File: config.mk
export PLATFORM = ihp-sg13g2
export DESIGN_NAME = writeback_queue_flat
export DESIGN_NICKNAME = d
export VERILOG_FILES = /design/src/rtl/writeback_queue_if.sv /design/src/rtl/writeback_queue.sv /design/src/flat_wrapper.sv
export SDC_FILE = /design/constraint.sdc
export NUM_CORES = 1
export LEC_CHECK = 0
export BUFFER_PORTS_ARGS = -buffer_cell sg13g2_buf_2
export CORE_MARGIN = 20
export CORE_UTILIZATION = 45
export CTS_CLUSTER_SIZE = 6
export DETAILED_ROUTE_END_ITERATION = 10
export MAX_ROUTING_LAYER = Metal4
export PLACE_DENSITY = 0.69
export SETUP_SLACK_MARGIN = 0.05
export SKIP_CTS_REPAIR_TIMING = 1
export SLEW_MARGIN = 15
export SYNTH_ARGS = -nofsm -noshare
export SYNTH_HDL_FRONTEND = slang
export SYNTH_SLANG_ARGS = --single-unit
File: constraint.sdc
create_clock -name clk -period 1.49 [get_ports clk]
set_input_delay 0.149 -clock clk [delete_from_list [all_inputs] [get_ports clk]]
set_output_delay 0.149 -clock clk [all_outputs]
set_load 0.03 [all_outputs]
File: src/rtl/writeback_queue_if.sv
// rtl/writeback_queue_if.sv - writeback queue enqueue, register-file write and forwarding signals
// slave is the queue itself; master is whoever feeds requests and observes writes.
interface writeback_queue_if;
    logic        in_valid;
    logic [4:0]  in_addr;
    logic [31:0] in_data;
    logic        in_ready;
    logic        wb_hold;
    logic        regWrite;
    logic [4:0]  regWaddr;
    logic [31:0] data;
    logic [4:0]  fwd1addr;
    logic [4:0]  fwd2addr;
    logic        fwd1hit;
    logic        fwd2hit;
    logic [31:0] fwd1data;
    logic [31:0] fwd2data;
    logic        empty;

    modport slave (
        input  in_valid, in_addr, in_data, wb_hold, fwd1addr, fwd2addr,
        output in_ready, regWrite, regWaddr, data, fwd1hit, fwd2hit, fwd1data, fwd2data, empty
    );

    modport master (
        output in_valid, in_addr, in_data, wb_hold, fwd1addr, fwd2addr,
        input  in_ready, regWrite, regWaddr, data, fwd1hit, fwd2hit, fwd1data, fwd2data, empty
    );
endinterface

File: src/rtl/writeback_queue.sv
// rtl/writeback_queue.sv - circular writeback FIFO draining into a register file write port
// Forwarding lookups are built only when WBQ_FORWARD_EN is defined; otherwise hits/data read 0.
module writeback_queue #(
    parameter int DEPTH = 4
) (
    input  logic              clk,
    input  logic              rst,
    writeback_queue_if.slave  bus
);
    localparam int PW = (DEPTH > 1) ? $clog2(DEPTH) : 1;
    localparam int CW = PW + 1;

    logic [PW-1:0] rd_ptr_q, rd_ptr_d;
    logic [PW-1:0] wr_ptr_q, wr_ptr_d;
    logic [CW-1:0] count_q, count_d;
    logic [4:0]    addr_q [DEPTH];
    logic [31:0]   data_q [DEPTH];

    logic ready_w, empty_w, write_w, push, pop;

    always_comb begin
        ready_w  = count_q < CW'(DEPTH);
        empty_w  = (count_q == '0);
        write_w  = !empty_w && !bus.wb_hold;
        // Register 0 requests complete the handshake but never occupy a slot.
        push     = bus.in_valid && ready_w && (bus.in_addr != 5'd0);
        pop      = write_w;
        rd_ptr_d = pop  ? rd_ptr_q + PW'(1) : rd_ptr_q;
        wr_ptr_d = push ? wr_ptr_q + PW'(1) : wr_ptr_q;
        count_d  = count_q;
        if (push && !pop) count_d = count_q + CW'(1);
        if (pop && !push) count_d = count_q - CW'(1);
    end

    always_ff @(posedge clk or posedge rst) begin
        if (rst) begin
            rd_ptr_q <= '0;
            wr_ptr_q <= '0;
            count_q  <= '0;
        end else begin
            rd_ptr_q <= rd_ptr_d;
            wr_ptr_q <= wr_ptr_d;
            count_q  <= count_d;
        end
    end

    always_ff @(posedge clk) begin
        if (push) begin
            addr_q[wr_ptr_q] <= bus.in_addr;
            data_q[wr_ptr_q] <= bus.in_data;
        end
    end

    assign bus.in_ready = ready_w;
    assign bus.empty    = empty_w;
    assign bus.regWrite = write_w;
    assign bus.regWaddr = addr_q[rd_ptr_q];
    assign bus.data     = data_q[rd_ptr_q];

`ifdef WBQ_FORWARD_EN
    logic [PW-1:0] idx;

    // Scan oldest to youngest so the last match wins.
    always_comb begin
        bus.fwd1hit  = 1'b0;
        bus.fwd2hit  = 1'b0;
        bus.fwd1data = '0;
        bus.fwd2data = '0;
        idx          = '0;
        for (int i = 0; i < DEPTH; i++) begin
            idx = rd_ptr_q + PW'(i);
            if (CW'(i) < count_q) begin
                if (bus.fwd1addr != 5'd0 && addr_q[idx] == bus.fwd1addr) begin
                    bus.fwd1hit  = 1'b1;
                    bus.fwd1data = data_q[idx];
                end
                if (bus.fwd2addr != 5'd0 && addr_q[idx] == bus.fwd2addr) begin
                    bus.fwd2hit  = 1'b1;
                    bus.fwd2data = data_q[idx];
                end
            end
        end
    end
`else
    logic unused_fwd;
    assign unused_fwd   = ^{bus.fwd1addr, bus.fwd2addr};
    assign bus.fwd1hit  = 1'b0;
    assign bus.fwd2hit  = 1'b0;
    assign bus.fwd1data = '0;
    assign bus.fwd2data = '0;
`endif
endmodule

File: src/flat_wrapper.sv
// flat-port wrapper written by rule: the top's interface ports become plain ports
module writeback_queue_flat 
#(
    parameter int DEPTH = 4
)
  (clk, rst, bus_in_valid, bus_in_addr, bus_in_data, bus_wb_hold, bus_fwd1addr, bus_fwd2addr, bus_in_ready, bus_regWrite, bus_regWaddr, bus_data, bus_fwd1hit, bus_fwd2hit, bus_fwd1data, bus_fwd2data, bus_empty);
  writeback_queue_if bus_i ();
  input  logic clk;
  input  logic rst;
  input wire logic [$bits(bus_i.in_valid)-1:0] bus_in_valid;
  input wire logic [$bits(bus_i.in_addr)-1:0] bus_in_addr;
  input wire logic [$bits(bus_i.in_data)-1:0] bus_in_data;
  input wire logic [$bits(bus_i.wb_hold)-1:0] bus_wb_hold;
  input wire logic [$bits(bus_i.fwd1addr)-1:0] bus_fwd1addr;
  input wire logic [$bits(bus_i.fwd2addr)-1:0] bus_fwd2addr;
  output wire logic [$bits(bus_i.in_ready)-1:0] bus_in_ready;
  output wire logic [$bits(bus_i.regWrite)-1:0] bus_regWrite;
  output wire logic [$bits(bus_i.regWaddr)-1:0] bus_regWaddr;
  output wire logic [$bits(bus_i.data)-1:0] bus_data;
  output wire logic [$bits(bus_i.fwd1hit)-1:0] bus_fwd1hit;
  output wire logic [$bits(bus_i.fwd2hit)-1:0] bus_fwd2hit;
  output wire logic [$bits(bus_i.fwd1data)-1:0] bus_fwd1data;
  output wire logic [$bits(bus_i.fwd2data)-1:0] bus_fwd2data;
  output wire logic [$bits(bus_i.empty)-1:0] bus_empty;
  assign bus_i.in_valid = bus_in_valid;
  assign bus_i.in_addr = bus_in_addr;
  assign bus_i.in_data = bus_in_data;
  assign bus_i.wb_hold = bus_wb_hold;
  assign bus_i.fwd1addr = bus_fwd1addr;
  assign bus_i.fwd2addr = bus_fwd2addr;
  assign bus_in_ready = bus_i.in_ready;
  assign bus_regWrite = bus_i.regWrite;
  assign bus_regWaddr = bus_i.regWaddr;
  assign bus_data = bus_i.data;
  assign bus_fwd1hit = bus_i.fwd1hit;
  assign bus_fwd2hit = bus_i.fwd2hit;
  assign bus_fwd1data = bus_i.fwd1data;
  assign bus_fwd2data = bus_i.fwd2data;
  assign bus_empty = bus_i.empty;
  writeback_queue #(.DEPTH(DEPTH)) u_core (.clk(clk), .rst(rst), .bus(bus_i));
endmodule
==> results of run 1 <==
==> flip-flops by register name, summed over array words and instances (netlist names) <==
register	cells
u_core.addr_q	20
u_core.wr_ptr_q	2
u_core.rd_ptr_q	2
u_core.data_q	128
u_core.count_q	3
==> logic make-up after synthesis <==
family / Yosys count / synth area share
AOI/OAI and AO/OA: 9 / 0.00692
xor gates and xnor gates: 5 / 0.00554
buffers and inverters: 99 / 0.0792
DFF: 155 / 0.580
muxes: 186 / 0.314
other: 2 / 0.00111
and+or+nand+nor: 17 / 0.0137
==> cell usage in the layout (no fill, tap or decap), drive strengths merged <==
cell         instances
buf                171
dfrbpq             155
mux2               149
tiehi              148
tielo               66
dlygate4sd3         39
mux4                37
inv                  9
xnor2                4
o21ai                4
a21oi                4
nand2                3
nor3                 2
and3                 2
or2                  2
or3                  2
nor2                 1
nor4                 1
nand2b               1
nand3                1
xor2                 1
a21o                 1
and4                 1
nor2b                1
==> final timing paths <==
| check | from | to | slack, ps | cells after the start |
|---|---|---|---|---|
| worst max-delay path | bus_in_addr[4] | u_core.data_q[0][8]$_DFFE_PP_ | 110 | 8 |
| worst min-delay path | bus_in_addr[2] | u_core.addr_q[0][2]$_DFFE_PP_ | 20 | 2 |
| worst max register to register | u_core.count_q[2]$_DFFE_PP0P_ | u_core.data_q[2][5]$_DFFE_PP_ | 130 | 6 |
| worst min register to register | u_core.addr_q[3][3]$_DFFE_PP_ | u_core.addr_q[3][3]$_DFFE_PP_ | 310 | 1 |
| max in group asynchronous | rst | u_core.count_q[1]$_DFFE_PP0P_ | 1310 | 2 |
| min in group asynchronous | rst | u_core.rd_ptr_q[1]$_DFFE_PP0P_ | 160 | 2 |
==> final cells by class <==
class,count,share of cell area
multi-input cells,217,0.261
tie cells,214,0.0910
clock buffers,49,0.0882
flip-flops and latches,155,0.445
repair buffers,161,0.111
clock inverters,5,0.00160
inverters,4,0.00128
==> worst max-delay path: stages <==
cell	delay (ps)
dlygate4sd3_1	360
buf_2	100
nor4_2	220
a21o_1	210
or3_1	120
buf_2	170
buf_8	130
mux2_1	170
==> through the flow <==
stage                     setup TNS, ps  std cells   util
after floorplan                       0        685      -
after global placement                0        712  0.524
after detailed placement              0        712  0.524
after CTS                          -141        766  0.578
after global routing                  0        805  0.602
final                                 0        805  0.602
==> power breakdown <==
group,total (µW),internal (µW),switching [µW]
Sequential,9270,8520,748
Combinational,6030,3340,2690
Clock,4620,3190,1420
Total,19900,15000,4860
==> layer usage <==
metal / up-vias / share of wire / global-route usage / routed length [µm]
Metal5: - / 0 / - / 0
Metal1: 2261 / - / - / -
Metal2: 1888 / 0.55 / 0.173 / 13000
Metal3: 17 / 0.44 / 0.117 / 10500
Metal4: 0 / 0.0058 / 0 / 137
==> metrics.yaml, run 1 <==
power_and_ir_drop:
  p_leak_uw: 0.850
  power.density_nw_per_um2: 1170
  ir_worst_vdd_mv: 11.8
  power_uw: 19900
worst_setup_path:
  cp.arrival_ps: 1630
  cp_max_fo: 8
  start_kind: "primary input"
  worstSetupPathType: "in -> reg"
  worstSetupEndpointType: "register"
  required_ps: 1740
timing:
  period_minus_slack_ps: 1380
  finalSetupViolations: 0
  worst_pin_slew_ps: 224
  slew_headroom: 0.911
  fin_crit_sh: 0.924
  report.final.slew_viol_count: 0
  hold_ws_ps: 22.4
  max_clock_freq_ghz: 0.726
  skew_ps: 2.55
  final_hold_viol_count: 0
  rsz0062_at_grt: "true"
  timing.final.ws_setup_ps: 113
  drv_fanout: 1
clock_network:
  clkTransAtPathRegs_ps: 30
  clkSinkCount: 155
  max-clock-path-buffers: 3
  clock_latency_ps: 370
  cts_buffers: 49
  clockRootBuffer: "buf_8"
  htreeDepth: 5
  cts_tree: "built"
synthesis:
  ys_top_cells_by_count: "dfrbpq_1 (155), mux2_1 (149), buf_1 (75), mux4_1 (37), buf_8 (11)"
  synth_top_cell_by_area: "dfrbpq_1"
  synthesis.area_um2: 13100
  yosysTopAreaCellShare: 0.580
  ys_top_cells_by_area: "dfrbpq_1 (58%), mux2_1 (21%), mux4_1 (11%), buf_1 (4.2%), buf_8 (2.0%)"
  synth_ff_type: "dfrbpq_1"
  ys_seq_area_frac: 0.580
  yosys.cell_count.top_type: "dfrbpq_1"
  ys_seq_elements: 155
  syn_area_per_cell_um2: 27.7
  yosys_warnings: 1
  synthCells: 473
  synth_cell_types: 28
floorplanning:
  taps: 0
  coreArea_um2: 28300
  fp-row-count: 44
  die_h_um: 211
  start_util: 0.462
  ios: 157
  die_area_um2: 44400
  die_x_um: 211
grt:
  grt_pass1_vias: 4830
  gr-total-overflow: 0
  antenna_found_initial: 0
  grt_pass1_wl_um: 35300
  grtUsageTotal: 0.0982
  grt_max_degree: 17
drt:
  drtAntennaViolNets: 0
  dr.first_iter.drc_count: 161
  drc_errors: 0
  drt_wl_total_um: 23600
  wl_per_cell_um: 29.4
  vias: 4166
  vias_per_cell: 5.18
  dr.pass1.iters: 4
place:
  dpl_cell_area_um2: 14900
  place_congestion: 0.681
  post-dp-hpwl_um: 17500
  place_ws_ps: 72.6
  port_buffers: 80
layout:
  drive_above_1_share: 0.210
  design_area_um2: 17100
  nets: 853
  diodes: 0
  area_delta_synth_final_pct: 30.2
  multi_input_area_um2: 4460
  fillers: 1350
  regArea_um2: 7600
run:
  cap_violations: 0
status:
  violations: "fanout limit"
  status: "complete, but fails checks"
min_path:
  hp-class: "in -> reg"
Note: power is estimated with default switching activity, not from simulation.
==> run 2, diff against run 1 <==
Settings changed: CORE_ASPECT_RATIO set to 0.75.
==> metrics.yaml, run 2 (synthesis gave the netlist of run 1 again) <==
status:
  status: "complete, but fails checks"
  violations: "fanout limit"
worst_setup_path:
  worstSetupPathType: "reg -> out"
  required_ps: 1340
  crit_end: "bus_data[5]"
  r2r_end: "u_core.data_q[3][1]$_DFFE_PP_"
  cp_num_cells: 3
  start_kind: "register"
  cp-startpoint: "u_core.rd_ptr_q[0]$_DFFE_PP0P_"
  cp.arrival_ps: 1230
  rr_startpoint: "u_core.count_q[2]$_DFFE_PP0P_"
  path_buf_inv: 2
  cp_slowest_cell: "dfrbpq_2"
  r2r_cells: 5
  r2r_slack_ps: 210
  cp_max_fo: 8
  crit_family: "buffers and inverters"
  slowest_delay_ps: 270
  worstSetupEndpointType: "primary output"
  path_cells: "buf_4, mux4_1, buf_2"
grt:
  grtUsageTotal: 0.0959
  antenna_found_initial: 0
  grt_pass1_vias: 4524
  grt_pass1_wl_um: 34900
  grt_max_degree: 17
  gr-total-overflow: 0
clock_network:
  cts_tree: "built"
  clkSinkCount: 155
  clkTransAtPathRegs_ps: 20
  clock_latency_ps: 370
  clockRootBuffer: "buf_8"
  cts_buffers: 49
  max-clock-path-buffers: 3
  htreeDepth: 5
layout:
  top_register: "u_core.data_q"
  diodes: 0
  nets: 853
  largest_reg_flops: 128
  area_delta_synth_final_pct: 30.0
  layout_common_cells: "dfrbpq_1 (154), mux2_1 (149), tiehi (148)"
  reg.largest.list: "u_core.data_q: 128 flops, u_core.addr_q: 20 flops, u_core.count_q: 3 flops"
  layout_commonest_cell: "dfrbpq_1"
  fin_util: 0.603
  drive_above_1_share: 0.199
place:
  place_congestion: 0.633
  place_ws_ps: -14.6
  post-dp-hpwl_um: 17600
  port_buffers: 80
floorplanning:
  start_util: 0.463
  fp-row-count: 38
  die_x_um: 237
  ios: 157
  die_area_um2: 44500
  die_h_um: 188
  taps: 0
  coreArea_um2: 28300
timing:
  final_hold_viol_count: 0
  rsz0062_at_grt: "true"
  finalSetupViolations: 0
  max_clock_freq_ghz: 0.725
  skew_ps: 3.08
  worst_pin_slew_ps: 278
  timing.final.ws_setup_ps: 110
  slew_headroom: 0.889
  period_minus_slack_ps: 1380
  report.final.slew_viol_count: 0
  fin_crit_sh: 0.926
  drv_fanout: 1
drt:
  drc_errors: 0
  vias_per_cell: 5.14
  dr.first_iter.drc_count: 124
  drtAntennaViolNets: 0
  dr.pass1.iters: 4
  wl_per_cell_um: 29.1
  vias: 4141
  drt_wl_total_um: 23400
min_path:
  hp-start: "bus_wb_hold"
  hp-class: "in -> reg"
power_and_ir_drop:
  p_leak_uw: 0.844
  power.density_nw_per_um2: 1170
  ir_worst_vdd_mv: 11.0
  power_uw: 19900
run:
  cap_violations: 0
==> run 2: worst min path at each step <==
stage                                          end  slack [ps]  cells after the start
detailed placement  u_core.data_q[2][10]$_DFFE_PP_         310                      1
global placement    u_core.data_q[1][30]$_DFFE_PP_         310                      1
CTS                  u_core.data_q[3][4]$_DFFE_PP_         -30                      2
finish               u_core.count_q[2]$_DFFE_PP0P_          20                      3
floorplan            u_core.count_q[2]$_DFFE_PP0P_         270                      2
global route         u_core.count_q[2]$_DFFE_PP0P_           3                      3
==> run 2: final cells by class <==
class	count	area, µm²
Timing Repair Buffer	161	1870
Clock inverter	5	27.2
Sequential cell	155	7600
Clock buffer	49	1500
Multi-Input combinational cell	217	4460
Fill cell	1347	11200
Tie cell	214	1550
Inverter	4	21.8
==> run 2: layer usage <==
layer,routed length [µm],global-route usage
Metal5,0,-
Metal4,117,0
Metal3,9770,0.108
Metal2,13500,0.177
==> run 2: power breakdown <==
group,internal [µW],switching [µW]
logic,3300,2690
registers,8520,758
clock network,3190,1400
==> run 2: worst register-to-register path, stage by stage (launching register included) <==
cell	delay, ps
dfrbpq_1	200
nand2b_1	120
a21oi_2	140
and3_2	280
buf_1	230
mux2_1	210
==> run 2: stage by stage <==
step / hold WS [ps] / std cells / instance area [µm²] / TNS (ps)
after global routing: 3.44 / 805 / 17000 / 0
after CTS: -33.2 / 762 / 16300 / -4970
final: 22.0 / 805 / 17000 / 0
after floorplan: 270 / 685 / 14600 / 0
after detailed placement: 309 / 708 / 14800 / -43.7
after global placement: 308 / 708 / 14800 / 0
==> run 3, diff against run 2 <==
Settings changed: RECOVER_POWER set to 100, SETUP_SLACK_MARGIN 0.05 to unset.
==> metrics.yaml, run 3 (synthesis gave the netlist of run 1 again) <==
place:
  port_buffers: 80
  post-dp-hpwl_um: 17600
  place_congestion: 0.633
drt:
  drtAntennaViolNets: 0
  wl_metal3_um: 9830
  vias: 4169
  drt_wl_total_um: 23400
  vias_per_cell: 5.19
  dr.first_iter.drc_count: 119
  metal4WireLength_um: 196
  drc_errors: 0
  wl_per_cell_um: 29.1
  dr.pass1.iters: 4
  metal2Wirelength_um: 13300
status:
  status: "complete, but fails checks"
  violations: "fanout limit"
timing:
  period_minus_slack_ps: 1420
  fin_crit_sh: 0.951
  max_clock_freq_ghz: 0.706
  finalSetupViolations: 0
  skew_ps: 4.38
  report.final.slew_viol_count: 0
  final_hold_viol_count: 0
  worst_pin_slew_ps: 276
  rsz0062_at_grt: "true"
  tns_ps: 0
  slew_headroom: 0.890
  drv_fanout: 1
worst_setup_path:
  slowest_delay_ps: 290
  start_kind: "register"
  path_buf_inv: 2
  required_ps: 1340
  cp_max_fo: 8
  path_cells: "buf_4, mux4_1, buf_2"
  worstSetupPathType: "reg -> out"
  crit_family: "buffers and inverters"
  cp.arrival_ps: 1270
  cp_slowest_cell: "dfrbpq_2"
  worstSetupEndpointType: "primary output"
layout:
  nets: 851
  area_delta_synth_final_pct: 29.4
  top_register: "u_core.data_q"
  drive_above_1_share: 0.184
  diodes: 0
  largest_reg_flops: 128
  reg.largest.list: "u_core.data_q: 128 flops, u_core.addr_q: 20 flops, u_core.count_q: 3 flops"
  layout_common_cells: "dfrbpq_1 (154), mux2_1 (149), tiehi (148)"
  layout_commonest_cell: "dfrbpq_1"
clock_network:
  clkSinkCount: 155
  max-clock-path-buffers: 3
  clockRootBuffer: "buf_8"
  cts_tree: "built"
  clkTransAtPathRegs_ps: 30
  htreeDepth: 5
  clock_latency_ps: 370
  cts_buffers: 49
grt:
  grt_pass1_vias: 4524
  gr-total-overflow: 0
  grt_pass1_wl_um: 34900
  antenna_found_initial: 0
  grtUsageTotal: 0.0959
  grt_max_degree: 17
floorplanning:
  start_util: 0.463
  coreArea_um2: 28300
  die_x_um: 237
  die_area_um2: 44500
  fp-row-count: 38
  ios: 157
  taps: 0
  die_h_um: 188
power_and_ir_drop:
  p_leak_uw: 0.846
  power_uw: 19800
  power.density_nw_per_um2: 1170
  ir_worst_vdd_mv: 10.9
run:
  cap_violations: 0
min_path:
  hp-class: "in -> reg"
-- run 3: cell count changes in the layout (fill, tap and decap cells not counted) --
cell	before	now
buf_1	14	23
buf_2	89	84
buf_4	12	8
buf_8	38	36
and3_1	1	2
and3_2	1	0
-- run 3: final timing paths --
check / depth (start not counted) / end / from / slack [ps]
min in group asynchronous: 2 / u_core.count_q[2]$_DFFE_PP0P_ / rst / 140
max in group asynchronous: 2 / u_core.count_q[0]$_DFFE_PP0P_ / rst / 1330
hold reg to reg: 1 / u_core.data_q[1][2]$_DFFE_PP_ / u_core.data_q[1][2]$_DFFE_PP_ / 310
setup / recovery: 3 / bus_data[5] / u_core.rd_ptr_q[0]$_DFFE_PP0P_ / 70
hold / removal: 3 / u_core.count_q[2]$_DFFE_PP0P_ / bus_wb_hold / 20
setup reg to reg: 6 / u_core.data_q[1][15]$_DFFE_PP_ / u_core.count_q[2]$_DFFE_PP0P_ / 100
-- run 3: power by group --
part / internal, µW / switching, µW
sequential: 8520 / 761
clock: 3190 / 1400
combinational: 3240 / 2670
-- run 3: cell type report --
type | instances | area [µm²]
clock buffers | 49 | 1500
clock inverters | 5 | 27.2
fillers | 1358 | 11300
inverters | 4 | 21.8
multi-input cells | 217 | 4460
flip-flops and latches | 155 | 7600
tie cells | 214 | 1550
repair buffers | 159 | 1790
-- run 3: metal layers --
layer,part of all wire,vias to the layer above,global-route usage
Metal4,0.0084,0,0
Metal3,0.42,28,0.108
Metal1,-,2263,-
Metal2,0.57,1878,0.177
Metal5,0,-,-
-- run 3: worst reg2reg max path: stages, from the launching register on --
cell and delay (ps):
dfrbpq_1 200, nand2b_1 120, a21oi_2 150, and3_1 170, buf_1 220, buf_2 230
mux2_1 190
-- run 3: stage by stage --
stage	cells	instance area [µm²]	setup slack, ps	util	hold slack, ps
6_report	803	17000	73.0	0.600	17.9
2_1_floorplan	685	14600	157	-	270
5_1_grt	803	17000	-13.8	0.600	3.44
3_3_place_gp	708	14800	43.5	0.522	308
4_1_cts	762	16300	-214	0.576	-33.2
3_5_place_dp	708	14800	-14.6	0.522	309
